===== src/rtl/segment_search_engine.sv =====
// -----------------------------------------------------------------------------
// segment_search_engine
//
// Splits a search key into FRAGMENTS fragments and, one fragment at a time,
// reads a rule segment from SDRAM at address {fragment index, key fragment}.
// The rule returned for fragment 0 becomes the candidate; the search hits
// only if every returned segment is valid and carries the candidate's rule id.
// One read is outstanding at a time. The result is reported with a one-cycle
// o_result_valid pulse; the result fields hold until the next result.
//
// Segment layout, MSB to LSB: {status[1:0], id, maskid, key, priority}
//   status[1] = segment valid, status[0] and the key field are not used.
//
// Ports
//   clk, reset             clock, asynchronous active-high reset
//   i_search_valid         search request
//   o_search_ready         engine idle, a request is accepted this cycle
//   i_search_key           key to search (KWID bits)
//   o_sdram_read           read request, held while i_sdram_waitrequest
//   o_sdram_address        segment address (ADDR_WID bits)
//   i_sdram_waitrequest    SDRAM stall
//   i_sdram_readdatavalid  read return strobe
//   i_sdram_readdata       returned segment (SEGWID bits)
//   o_result_valid         one-cycle result strobe
//   o_result_hit           all fragments matched the candidate rule
//   o_result_id            candidate rule id
//   o_result_maskid        candidate mask id
//   o_result_priority      candidate priority
//
// Build option
//   SEGMENT_SEARCH_EARLY_EXIT_EN  when defined, the search finishes as soon as
//                                 a returned fragment rules out a hit, instead
//                                 of reading all FRAGMENTS fragments.
// -----------------------------------------------------------------------------
module segment_search_engine #(
    parameter  int DATA_BITS = 10,
    parameter  int FRAGMENTS = 5,
    parameter  int FRAG_BITS = 3,
    parameter  int IDWID     = 2,
    parameter  int MASKWID   = 5,
    localparam int PRIOWID   = IDWID,
    localparam int FRAG_WID  = DATA_BITS / FRAGMENTS,
    localparam int ADDR_WID  = FRAG_BITS + FRAG_WID,
    localparam int KWID      = DATA_BITS,
    localparam int SEGWID    = 2 + IDWID + MASKWID + KWID + PRIOWID
) (
    input  logic                clk,
    input  logic                reset,
    input  logic                i_search_valid,
    output logic                o_search_ready,
    input  logic [KWID-1:0]     i_search_key,
    output logic                o_sdram_read,
    output logic [ADDR_WID-1:0] o_sdram_address,
    input  logic                i_sdram_waitrequest,
    input  logic                i_sdram_readdatavalid,
    input  logic [SEGWID-1:0]   i_sdram_readdata,
    output logic                o_result_valid,
    output logic                o_result_hit,
    output logic [IDWID-1:0]    o_result_id,
    output logic [MASKWID-1:0]  o_result_maskid,
    output logic [PRIOWID-1:0]  o_result_priority
);

    localparam logic [FRAG_BITS-1:0] LAST_FRAG = FRAG_BITS'(FRAGMENTS - 1);

    typedef enum logic [1:0] {
        S_IDLE,
        S_ISSUE,
        S_WAIT,
        S_DONE
    } state_t;

    state_t               state;
    logic [KWID-1:0]      key_reg;
    logic [FRAG_BITS-1:0] frag_idx;
    logic                 hit;
    logic [IDWID-1:0]     cand_id;
    logic [MASKWID-1:0]   cand_maskid;
    logic [PRIOWID-1:0]   cand_prio;

    // Decoded fields of the returned segment
    logic [1:0]           seg_status;
    logic [IDWID-1:0]     seg_id;
    logic [MASKWID-1:0]   seg_maskid;
    logic [KWID-1:0]      seg_key;
    logic [PRIOWID-1:0]   seg_prio;
    logic                 unused_seg_bits;

    // Candidate and hit as they stand once the current return is absorbed
    logic                 frag_is_first;
    logic                 frag_is_last;
    logic [IDWID-1:0]     cand_id_n;
    logic [MASKWID-1:0]   cand_maskid_n;
    logic [PRIOWID-1:0]   cand_prio_n;
    logic                 hit_n;
    logic                 early_exit;

    // Next fragment index and the key fragment it addresses
    logic [FRAG_BITS-1:0] next_frag;
    logic [FRAG_WID-1:0]  next_frag_key;

    always_comb begin
        seg_status      = i_sdram_readdata[SEGWID-1 -: 2];
        seg_id          = i_sdram_readdata[SEGWID-3 -: IDWID];
        seg_maskid      = i_sdram_readdata[PRIOWID+KWID +: MASKWID];
        seg_key         = i_sdram_readdata[PRIOWID +: KWID];
        seg_prio        = i_sdram_readdata[PRIOWID-1:0];
        unused_seg_bits = ^{seg_status[0], seg_key};
    end

    always_comb begin
        frag_is_first = (frag_idx == '0);
        frag_is_last  = (frag_idx == LAST_FRAG);

        // Fragment 0 defines the candidate, so its fields are used directly
        // when the result is taken from the same return that loads them.
        cand_id_n     = frag_is_first ? seg_id     : cand_id;
        cand_maskid_n = frag_is_first ? seg_maskid : cand_maskid;
        cand_prio_n   = frag_is_first ? seg_prio   : cand_prio;

        hit_n = (frag_is_first ? 1'b1 : hit)
              & seg_status[1]
              & (frag_is_first | (seg_id == cand_id));

`ifdef SEGMENT_SEARCH_EARLY_EXIT_EN
        early_exit = ~hit_n;
`else
        early_exit = 1'b0;
`endif
    end

    always_comb begin
        next_frag     = frag_idx + FRAG_BITS'(1);
        next_frag_key = '0;
        for (int unsigned i = 0; i < FRAGMENTS; i++) begin
            if (next_frag == FRAG_BITS'(i)) begin
                next_frag_key = key_reg[i*FRAG_WID +: FRAG_WID];
            end
        end
    end

    always_ff @(posedge clk or posedge reset) begin
        if (reset) begin
            state             <= S_IDLE;
            key_reg           <= '0;
            frag_idx          <= '0;
            hit               <= 1'b0;
            cand_id           <= '0;
            cand_maskid       <= '0;
            cand_prio         <= '0;
            o_search_ready    <= 1'b1;
            o_sdram_read      <= 1'b0;
            o_sdram_address   <= '0;
            o_result_valid    <= 1'b0;
            o_result_hit      <= 1'b0;
            o_result_id       <= '0;
            o_result_maskid   <= '0;
            o_result_priority <= '0;
        end else begin
            case (state)
                S_IDLE: begin
                    if (i_search_valid) begin
                        key_reg         <= i_search_key;
                        frag_idx        <= '0;
                        hit             <= 1'b1;
                        o_sdram_read    <= 1'b1;
                        o_sdram_address <= {{FRAG_BITS{1'b0}}, i_search_key[FRAG_WID-1:0]};
                        o_search_ready  <= 1'b0;
                        state           <= S_ISSUE;
                    end
                end

                S_ISSUE: begin
                    // Address and read stay put until the SDRAM takes them
                    if (!i_sdram_waitrequest) begin
                        o_sdram_read <= 1'b0;
                        state        <= S_WAIT;
                    end
                end

                S_WAIT: begin
                    if (i_sdram_readdatavalid) begin
                        hit         <= hit_n;
                        cand_id     <= cand_id_n;
                        cand_maskid <= cand_maskid_n;
                        cand_prio   <= cand_prio_n;
                        if (frag_is_last || early_exit) begin
                            o_result_valid    <= 1'b1;
                            o_result_hit      <= hit_n;
                            o_result_id       <= cand_id_n;
                            o_result_maskid   <= cand_maskid_n;
                            o_result_priority <= cand_prio_n;
                            state             <= S_DONE;
                        end else begin
                            frag_idx        <= next_frag;
                            o_sdram_read    <= 1'b1;
                            o_sdram_address <= {next_frag, next_frag_key};
                            state           <= S_ISSUE;
                        end
                    end
                end

                S_DONE: begin
                    o_result_valid <= 1'b0;
                    o_search_ready <= 1'b1;
                    frag_idx       <= '0;
                    state          <= S_IDLE;
                end

                default: begin
                    o_search_ready <= 1'b1;
                    o_sdram_read   <= 1'b0;
                    o_result_valid <= 1'b0;
                    frag_idx       <= '0;
                    state          <= S_IDLE;
                end
            endcase
        end
    end

endmodule


===== config.mk =====
export PLATFORM = ihp-sg13g2
export DESIGN_NAME = segment_search_engine
export DESIGN_NICKNAME = d
export VERILOG_FILES = /design/src/rtl/segment_search_engine.sv
export SDC_FILE = /design/constraint.sdc
export NUM_CORES = 1
export LEC_CHECK = 0
export BUFFER_PORTS_ARGS = -buffer_cell sg13g2_buf_2
export CORE_MARGIN = 24
export CORE_UTILIZATION = 57
export DETAILED_ROUTE_END_ITERATION = 8
export GPL_ROUTABILITY_DRIVEN = 0
export MAX_ROUTING_LAYER = Metal4
export PLACE_DENSITY = 0.84
export SYNTH_ARGS = -nofsm -noshare
export SYNTH_HDL_FRONTEND = slang
export SYNTH_SLANG_ARGS = --single-unit

===== constraint.sdc =====
create_clock -name clk -period 2.3 [get_ports clk]
set_input_delay 0.23 -clock clk [delete_from_list [all_inputs] [get_ports clk]]
set_output_delay 0.23 -clock clk [all_outputs]
set_load 0.05 [all_outputs]

==> results of run 1 <==
-- final cells by class --
| type | count | area (um^2) | area share |
|---|---|---|---|
| Inverter | 12 | 65.3 | 0.0158 |
| Multi-Input combinational cell | 112 | 1330 | 0.320 |
| Sequential cell | 43 | 2110 | 0.509 |
| Clock inverter | 5 | 27.2 | 0.00658 |
| Timing Repair Buffer | 56 | 483 | 0.117 |
| Clock buffer | 9 | 131 | 0.0316 |
-- per-layer routing --
layer,part of all wire,wire (um),vias up
Metal4,0.0080,48,0
Metal5,0,0,-
Metal1,-,-,761
Metal3,0.43,2550,14
Metal2,0.57,3390,609
-- report_power, final --
| group | switching [W] | internal [W] | total [W] |
|---|---|---|---|
| clock | 0.000163 | 0.000150 | 0.000313 |
| sequential | 0.0000926 | 0.00135 | 0.00144 |
| combinational | 0.000307 | 0.000254 | 0.000561 |
-- path summary, 6_finish.rpt --
path                                                        to  slack, ns
worst max-delay path            o_result_maskid[3]$_DFFE_PP0P_       0.97
worst min-delay path                    key_reg[4]$_DFFE_PP0P_       0.16
worst max register to register  o_result_maskid[3]$_DFFE_PP0P_       0.97
worst min register to register      o_result_valid$_DFFE_PP0P_       0.29
max in group asynchronous               key_reg[6]$_DFFE_PP0P_       1.32
min in group asynchronous           o_result_valid$_DFFE_PP0P_       0.29
-- worst min-delay path, cell delays in order --
cell and delay (ns):
buf_2 0.06, nand2_1 0.03, o21ai_1 0.04
-- logic make-up after synthesis --
kind of cell,share of synthesized area
AND/OR/NAND/NOR,0.118
flip-flops,0.576
multiplexers,0.144
AO/OA/AOI/OAI,0.0853
XOR/XNOR,0.0159
buffers and inverters,0.0615
-- stage by stage --
step                cell area (um^2)   util  worst slack (ns)
finish                          4140  0.687             0.973
global route                    4140  0.687             0.868
CTS                             4140  0.687             0.981
detailed placement              3980  0.661             0.955
global placement                3980  0.661             0.982
floorplan                       3660      -              1.11
-- placed cells by master (no fill, tap or decap), types with 2 or more instances in the layout --
cell      synthesis  routed
buf_1             0      14
nand3_1           7       7
nand2b_1          6       6
a21oi_1           7       7
buf_2             2      42
mux2_1           29      29
nor3_1            2       2
and2_1            2       2
nand2_1          12      12
xnor2_1           4       4
nor2b_2           3       3
buf_4             0       9
nor2_1            2       2
o21ai_1          23      23
nand4_1           3       3
or2_1             2       2
inv_1            12      17
nand3b_1          3       3
dfrbpq_1         43      43
a221oi_1          2       2
==> metrics.md, run 1 <==
| Metric | Value |
|---|---|
| Ys Warns | 1 |
| Cell with the most instances after synthesis | dfrbpq_1 |
| Worst Hold Slack | 0.162 ns |
| CP Launch Type | register |
| Unrepaired setup endpoints after global routing | false |
| DRC Markers | 0 |
| CP endpoint kind | register |
| DRT Pass-1 Iters | 4 |
| Max-fanout violation count | 0 |
| Post-CTS Setup Bufs | 0 |
| Fmax | about 0.75 GHz |
| CTS Buf Count | 9 |
| Die area | approximately 16000 um^2 |
| Final ANT Viol Nets | 0 |
| Synth top cells by count | dfrbpq_1 (43), mux2_1 (29), o21ai_1 (23) |
| Leading area contributor after synthesis | dfrbpq_1 |
| Initial DRC Count | 68 |
| Synth unique cells | 24 |
| HP Start | i_search_key[4] |
| Tot Pwr | 0.00231 W |
| Largest register FFs | 10 |
| Crit path buf inv count | 1 |
| Vias in the first global route | 1518 |
| CP Data Required Time | 2.41 ns |
| Status | finished, final reports clean |
| H-tree Lvls | 3 |
| Final Hold Viols | 0 |
| Crit share post-route | 0.577 |
| Gr busiest metal | Metal2 |
| Cell Chain, Critical Path | nand3b_1 -> nor2_2 -> buf_1 -> mux2_1 |
| Die W | 128 um |
| Crit-path max FO | 8 |
| Register-to-Register Path Depth | 4 |
| I/O pin total | 54 |
| Placed wire-length estimate | 4800 um |
| Syn Std Cell Area | 3660 um^2 |
| Core Rows | 20 |
| GRT Overall Usage | 0.0726 |
| Metal3 usage | 0.0827 |
| Worst Setup SP | state[1]$_DFFE_PP0P_ |
| Clock-pin slew on the worst setup and hold paths | 0.05 ns |
| Leak | about 140 nW |
| Arr. time, crit path | ~1.4 ns |
| Crit-path leading delay family | simple AND/OR/NAND/NOR gates |
| Syn avg cell area | 20.9 um^2 |
| Fin Setup TNS | 0 ns |
| Setup CP Type | reg -> reg |
| Nets | 270 |
| Slew HR | 0.867 |
| First-pass GRT wire length | 9280 um |
| WL/cell | 25.2 um |
| Largest net degree at the start of global routing | 9 |
| Port Buffers | 42 |
| # Max-Cap Violations | 0 |
| Seq cells post-synth | between 40 and 50 |
| Synth Flop Type | dfrbpq_1 |
| Count of pins over their slew limit | 0 |
| Fill cells | about 290 |
| WHS Path Cells | 3 |
| Period minus WS final | between 1 and 1.5 ns |
| Finished Layout Cells | approximately 240 |
| Fraction of layout cells with a size suffix above 1 | 0.241 |
| CORE AREA | ~6000 um^2 |
| CTS Hold Buffers Added | 0 |
| Drt via density | 5.84 |
| Clock buffer depth | 2 |
| Synth area leaders | dfrbpq_1 (58%), mux2_1 (14%), o21ai_1 (5.7%) |
| CTS tree | done |
| Insertion delay to the later sink of the worst-skew pair | about 0.23 ns |
| Hold Path Class | in -> reg |
| Reg-to-Reg Start | state[1]$_DFFE_PP0P_ |
| Dpl cells | about 220 |
| Grt ovf | 0 |
| Global routing usage on Metal4 | 0 |
| Slowest cell on crit path | nand3b_1 |
| N_taps | 0 |
| Tightest Pin Transition | 0.333 ns |
| CTS root buffer | buf_4 |
| Initial antenna violation count | 0 |
| Initial Util | 0.607 |
| Slowest Stage Delay on Critical Path | about 0.33 ns |
| Via count | between 1000 and 1500 |
| PD cells | 559 nW/um^2 |
| Setup violations, final | 0 |
| Post-synth top area share | 0.576 |
| VDD IR max | 7210 uV |
| CP Depth | 4 |
| Global Route Metal2 Usage | 0.132 |
| Skew final | 0.00711 ns |
| Die Y | 128 um |
| Mapped Nets | 211 |
| Post-Syn Instances | 175 |
| CTS sink cnt | 43 |
| N_diodes | 0 |
| Sequential area share after synthesis | 0.576 |
| Final Routed Wirelength | 5980 um |
| Post-CTS resize count | 0 |
| Area Overhead vs Synth | 13.1% |
(Power assumes the default switching activity.)
==> run 2: changes to the inputs <==
--- a/config.mk
+++ b/config.mk
@@ -7,11 +7,11 @@
 export LEC_CHECK = 0
 export BUFFER_PORTS_ARGS = -buffer_cell sg13g2_buf_2
 export CORE_MARGIN = 24
-export CORE_UTILIZATION = 57
+export CORE_UTILIZATION = 48
 export DETAILED_ROUTE_END_ITERATION = 8
 export GPL_ROUTABILITY_DRIVEN = 0
 export MAX_ROUTING_LAYER = Metal4
-export PLACE_DENSITY = 0.84
+export PLACE_DENSITY = 0.75
 export SYNTH_ARGS = -nofsm -noshare
 export SYNTH_HDL_FRONTEND = slang
 export SYNTH_SLANG_ARGS = --single-unit
==> constraint.sdc (replaced) <==
create_clock -name clk -period 1.17 [get_ports clk]
set_input_delay 0.117 -clock clk [delete_from_list [all_inputs] [get_ports clk]]
set_output_delay 0.117 -clock clk [all_outputs]
set_load 0.05 [all_outputs]
==> metrics.md, run 2 (synthesis gave the netlist of run 1 again) <==
| Metric | Value |
|---|---|
| Die Y | 135 um (+5.6%) |
| PD cells | 1080 nW/um^2 (+93%) |
| Clock buffer depth | 2 (unchanged) |
| DRT Pass-1 Iters | 4 (unchanged) |
| Tightest Pin Transition | 0.224 ns (-0.109 ns) |
| Area Overhead vs Synth | 16.0% |
| Final Routed Wirelength | 6060 um (+1.3%) |
| Slew HR | 0.911 (+0.0435) |
| VDD IR max | 12400 uV (+71%) |
| CTS Buf Count | 9 (unchanged) |
| Initial DRC Count | 71 (+4.4%) |
| Grt ovf | 0 (unchanged) |
| Fraction of layout cells with a size suffix above 1 | 0.262 (+0.0218) |
| Footprint of the multi-input gates | 1330 um^2 (unchanged) |
| CTS root buffer | buf_4 |
| Unrepaired setup endpoints after global routing | false |
| Worst min-delay path endpoint | key_reg[9]$_DFFE_PP0P_ |
| Dpl cells | 230 (+3.1%) |
| Internal power | 0.00347 W (+98%) |
| Hold Path Class | in -> reg |
| Worst slack, placed | 0.108 ns (-0.846 ns) |
| CP Data Required Time | 1.27 ns (-1.14 ns) |
| I/O pin total | 54 (unchanged) |
| Worst Hold Slack | 0.0437 ns (-0.118 ns) |
| Via count | 1393 (+0.65%) |
| CORE AREA | 7220 um^2 (+20%) |
| HP Start | i_search_key[9] |
| Port Buffers | 42 (unchanged) |
| Die area | 18300 um^2 (+12%) |
| Post-CTS resize count | 0 (unchanged) |
| Register area | 2110 um^2 (unchanged) |
| Reg-to-Reg Start | frag_idx[1]$_DFFE_PP0P_ |
| CTS Hold Buffers Added | 0 (unchanged) |
| Switching share of power | 0.243 (about the same) |
| Crit Reg-Reg Endpoint | o_sdram_address[0]$_DFFE_PP0P_ |
| Finished Layout Cells | 244 (+3.0%) |
| Tot Pwr | 0.00458 W (+98%) |
| Share of power burned in combinational logic | 0.245 (+0.003) |
| Leak | 209 nW (+47%) |
| Post-CTS Setup Bufs | 0 (unchanged) |
| Period minus WS final | 1.08 ns (-0.250 ns) |
| Fill cells | 388 (+36%) |
| Largest register FFs | 10 (unchanged) |
| Fmax | 0.928 GHz (+23%) |
| Initial Util | 0.506 (-0.101) |
| Part of the power in registers | 0.619 (-0.003) |
| Crit-path max FO | 8 (unchanged) |
| DRC Markers | 0 (unchanged) |
| Nets | 277 (+2.6%) |
| Register-to-Register Path Depth | 6 (+2) |
| Die W | 135 um (+5.6%) |
| R2r setup slk | 0.09 ns (-0.88 ns) |
| CP endpoint kind | register |
| N_taps | 0 (unchanged) |
| Vias in the first global route | 1511 (-0.46%) |
| Sw power | 0.00111 W (+98%) |
| CP Launch Type | register |
| Final worst-path setup slack | 0.0929 ns (-0.880 ns) |
| Final Hold Viols | 0 (unchanged) |
| CTS tree | done |
| Skew final | 0.00139 ns (-0.00572 ns) |
| Setup CP Type | reg -> reg |
| H-tree Lvls | 3 (unchanged) |
| Max-fanout violation count | 0 (unchanged) |
| N_diodes | 0 (unchanged) |
| Arr. time, crit path | 1.18 ns (-0.25 ns) |
| First-pass GRT wire length | 9400 um (+1.3%) |
| Clock share of power | 0.136 (about the same) |
| Setup violations, final | 0 (unchanged) |
| Most frequent cells in the layout | buf_2 (45), dfrbpq_1 (43), mux2_1 (29) |
| Crit share post-route | 0.921 (+0.344) |
| Clock-pin slew on the worst setup and hold paths | 0.04 ns (about the same) |
| Status | finished, final reports clean |
| Largest net degree at the start of global routing | 9 (unchanged) |
| Count of pins over their slew limit | 0 (unchanged) |
| WHS Path Cells | 3 (unchanged) |
| Most common cell after layout, fill and taps aside | buf_2 |
| Initial antenna violation count | 0 (unchanged) |
| Fin Setup TNS | 0 ns (unchanged) |
| Core Rows | 22 (+10%) |
| Drt via density | 5.71 (-2.2%) |
| Placed wire-length estimate | 4850 um (+0.92%) |
| Final ANT Viol Nets | 0 (unchanged) |
| Insertion delay to the later sink of the worst-skew pair | 0.23 ns (about the same) |
| GRT Overall Usage | 0.0661 (-0.00650) |
| CTS sink cnt | 43 (unchanged) |
| WL/cell | 24.8 um (-1.6%) |
| # Max-Cap Violations | 0 (unchanged) |
## run 2: cell count changes in the layout (fill, tap and decap cells not counted), sizes merged
cell / delta
buf: +7
## run 2: cell type report
class                           count  share of cell area
Clock buffer                        9              0.0308
Clock inverter                      5             0.00642
Timing Repair Buffer               63               0.138
Inverter                           12              0.0154
Sequential cell                    43               0.497
Multi-Input combinational cell    112               0.313
## run 2: routing by layer
metal / wire length, um / vias to the layer above / global-route usage
Metal5: 0 / - / -
Metal4: 39 / 0 / 0
Metal3: 2840 / 9 / 0.0776
Metal2: 3180 / 611 / 0.117
Metal1: - / 773 / -
## run 2: worst max-delay path by stage
stage	endpoint	startpoint
floorplan	cand_id[0]$_DFFE_PP0P_	reset
finish	o_sdram_address[0]$_DFFE_PP0P_	frag_idx[1]$_DFFE_PP0P_
global placement	o_result_maskid[4]$_DFFE_PP0P_	state[1]$_DFFE_PP0P_
global route	o_sdram_address[0]$_DFFE_PP0P_	frag_idx[1]$_DFFE_PP0P_
detailed placement	o_result_priority[1]$_DFFE_PP0P_	state[1]$_DFFE_PP0P_
CTS	o_sdram_address[0]$_DFFE_PP0P_	frag_idx[1]$_DFFE_PP0P_
## run 2: power groups by stage
| stage | combinational [W] | clock [W] | sequential [W] |
|---|---|---|---|
| floorplan | 0.000821 | 0 | 0.00293 |
| global placement | 0.00112 | 0 | 0.00285 |
| detailed placement | 0.00113 | 0 | 0.00286 |
| CTS | 0.00113 | 0.000637 | 0.00284 |
| global route | 0.00123 | 0.000697 | 0.00288 |
| finish | 0.00112 | 0.000624 | 0.00284 |
## run 2: critical path, cell delays in order, from the launching register on
cell and delay (ns):
dfrbpq_1 0.26, buf_1 0.20, buf_1 0.12, nand3_1 0.10, o21ai_1 0.07, a221oi_1 0.09, o21ai_1 0.10
## run 2: metrics by stage
stage	utilization	instance area [um^2]
final	0.587	4240
after global routing	0.587	4240
after CTS	0.587	4240
after detailed placement	0.565	4080
after global placement	0.565	4080
after floorplan	-	3660
==> run 3: changes to the inputs <==
--- a/config.mk
+++ b/config.mk
@@ -11,7 +11,7 @@
 export DETAILED_ROUTE_END_ITERATION = 8
 export GPL_ROUTABILITY_DRIVEN = 0
 export MAX_ROUTING_LAYER = Metal4
-export PLACE_DENSITY = 0.75
+export PLACE_DENSITY = 0.85
 export SYNTH_ARGS = -nofsm -noshare
 export SYNTH_HDL_FRONTEND = slang
 export SYNTH_SLANG_ARGS = --single-unit
==> metrics.md, run 3 (synthesis gave the netlist of run 1 again) <==
| Metric | Value |
|---|---|
| Status | finished, final reports clean |
| Share of power burned in combinational logic | 0.251 (+0.006) |
| Initial antenna violation count | 0 (unchanged) |
| Die Y | 135 um (unchanged) |
| # Max-Cap Violations | 0 (unchanged) |
| First-pass GRT wire length | 9630 um (+2.4%) |
| Area Overhead vs Synth | 16.1% (about the same) |
| PD cells | 1080 nW/um^2 (+0.12%) |
| Die area | 18300 um^2 (unchanged) |
| Unrepaired setup endpoints after global routing | false |
| I/O pin total | 54 (unchanged) |
| CTS sink cnt | 43 (unchanged) |
| Slowest Stage Delay on Critical Path | 0.24 ns (-0.02 ns) |
| Crit Reg-Reg Endpoint | frag_idx[0]$_DFFE_PP0P_ |
| HP Start | i_search_key[4] |
| Crit-path max FO | 6 (-2) |
| Slew HR | 0.912 (+0.00133) |
| Fraction of layout cells with a size suffix above 1 | 0.243 (-0.0194) |
| CP endpoint kind | register |
| Clock-pin slew on the worst setup and hold paths | 0.04 ns (about the same) |
| Insertion delay to the later sink of the worst-skew pair | 0.23 ns (about the same) |
| Setup violations, final | 0 (unchanged) |
| Part of the power in registers | 0.616 (-0.003) |
| CP Launch Type | register |
| CTS tree | done |
| Largest register FFs | 10 (unchanged) |
| Port Buffers | 42 (unchanged) |
| Final Hold Viols | 0 (unchanged) |
| Max-fanout violation count | 0 (unchanged) |
| Tightest Pin Transition | 0.220 ns (-0.00332 ns) |
| Post-CTS Setup Bufs | 0 (unchanged) |
| VDD IR max | 8690 uV (-30%) |
| Count of pins over their slew limit | 0 (unchanged) |
| Drt via density | 5.55 (-2.7%) |
| Worst Hold Slack | 0.0466 ns (+0.00289 ns) |
| R2r setup slk | 0.12 ns (+0.03 ns) |
| Clock buffer depth | 2 (unchanged) |
| WL/cell | 24.8 um (about the same) |
| Finished Layout Cells | 247 (+1.2%) |
| CTS root buffer | buf_4 |
| DRT Pass-1 Iters | 4 (unchanged) |
| Register area | 2110 um^2 (unchanged) |
| Via count | 1372 (-1.5%) |
| Core Util, Final | 0.588 (about the same) |
| Crit-path most repeated cell | o21ai_1 |
| Dpl cells | 233 (+1.3%) |
| N_taps | 0 (unchanged) |
| Initial DRC Count | 103 (+45%) |
| Final Routed Wirelength | 6130 um (+1.2%) |
| Leak | 214 nW (+2.5%) |
| Vias in the first global route | 1470 (-2.7%) |
| GRT Overall Usage | 0.0686 (+0.00248) |
| Most frequent cells in the layout | dfrbpq_1 (43), buf_2 (43), mux2_1 (29) |
| Cell Chain, Critical Path | buf_1 -> nand2b_1 -> o21ai_1 -> a21oi_1 -> o21ai_1 |
| Grt ovf | 0 (unchanged) |
| Fin Setup TNS | 0 ns (unchanged) |
| Skew final | 0.00562 ns (+0.00423 ns) |
| WHS Path Cells | 3 (unchanged) |
| Period minus WS final | 1.05 ns (-0.0293 ns) |
| Worst min-delay path endpoint | key_reg[4]$_DFFE_PP0P_ |
| Placed wire-length estimate | 4940 um (+1.9%) |
| Final ANT Viol Nets | 0 (unchanged) |
| Crit-path leading delay family | compound AO/OA/AOI/OAI gates |
| Largest net degree at the start of global routing | 9 (unchanged) |
| CORE AREA | 7220 um^2 (unchanged) |
| Switching share of power | 0.241 (-0.00182) |
| Nets | 280 (+1.1%) |
| Arr. time, crit path | 1.13 ns (-0.05 ns) |
| CP Data Required Time | 1.26 ns (about the same) |
| Sw power | 0.00111 W (-0.55%) |
| Worst Setup SP | frag_idx[0]$_DFFE_PP0P_ |
| Die W | 135 um (unchanged) |
| Hold Path Class | in -> reg |
| Placed cell areas | 4090 um^2 (about the same) |
| Fmax | 0.954 GHz (+2.8%) |
| Clock share of power | 0.134 (-0.002) |
| Crit path buf inv count | 1 (-1) |
| Internal power | 0.00349 W (+0.44%) |
| H-tree Lvls | 3 (unchanged) |
| Footprint of the multi-input gates | 1330 um^2 (unchanged) |
| Crit share post-route | 0.896 (-0.0251) |
| Reg-to-Reg Start | frag_idx[0]$_DFFE_PP0P_ |
| Final Cell Area | 4250 um^2 (about the same) |
| CTS Buf Count | 9 (unchanged) |
| Register-to-Register Path Depth | 5 (-1) |
| Slowest cell on crit path | dfrbpq_1 |
| Initial Util | 0.506 (unchanged) |
| Core Rows | 22 (unchanged) |
| N_diodes | 0 (unchanged) |
| DRC Markers | 0 (unchanged) |
| Fill cells | 358 (-7.7%) |
| Setup CP Type | reg -> reg |
==> run 3: worst min-delay path: stages <==
cell and delay (ns):
buf_2 0.06, nand2_1 0.03, o21ai_1 0.04
==> run 3: worst max-delay path by stage <==
stage / end / depth (start not counted)
after floorplan: cand_id[0]$_DFFE_PP0P_ / 1
after global routing: key_reg[8]$_DFFE_PP0P_ / 7
after CTS: frag_idx[2]$_DFFE_PP0P_ / 5
after global placement: frag_idx[2]$_DFFE_PP0P_ / 5
final: frag_idx[0]$_DFFE_PP0P_ / 5
after detailed placement: frag_idx[2]$_DFFE_PP0P_ / 5
==> run 3: metrics by stage <==
stage          setup WS, ns  power [W]
2_1_floorplan        0.0952    0.00375
3_3_place_gp          0.150    0.00397
3_5_place_dp          0.103    0.00402
4_1_cts              0.0782    0.00463
5_1_grt              0.0258    0.00484
6_report              0.122    0.00459
==> run 3: cell type report <==
| type | instances | share of cell area |
|---|---|---|
| clock inverter | 5 | 0.00641 |
| clock buffer | 9 | 0.0308 |
| sequential | 43 | 0.496 |
| timing repair buffer | 66 | 0.139 |
| inverter | 12 | 0.0154 |
| multi-input combinational | 112 | 0.312 |
==> run 3: layer usage <==
layer	global-route usage	vias to the layer above	wire, um
Metal5	-	-	0
Metal4	0	0	68
Metal3	0.0682	15	2450
Metal2	0.138	575	3620
Metal1	-	782	-
==> run 3: what timing repair did <==
item                                   in CTS  in global routing
hold buffers                                0                  0
setup endpoints to repair                   0                  1
resized for setup                           0                  1
endpoints found under the hold margin       0                  0
==> run 3: power by group through the flow <==
| stage | sequential, W | clock, W | combinational [W] |
|---|---|---|---|
| final | 0.00283 | 0.000614 | 0.00115 |
| after global routing | 0.00287 | 0.000689 | 0.00127 |
| after CTS | 0.00284 | 0.000631 | 0.00116 |
| after detailed placement | 0.00286 | 0 | 0.00116 |
| after global placement | 0.00284 | 0 | 0.00113 |
| after floorplan | 0.00293 | 0 | 0.000821 |
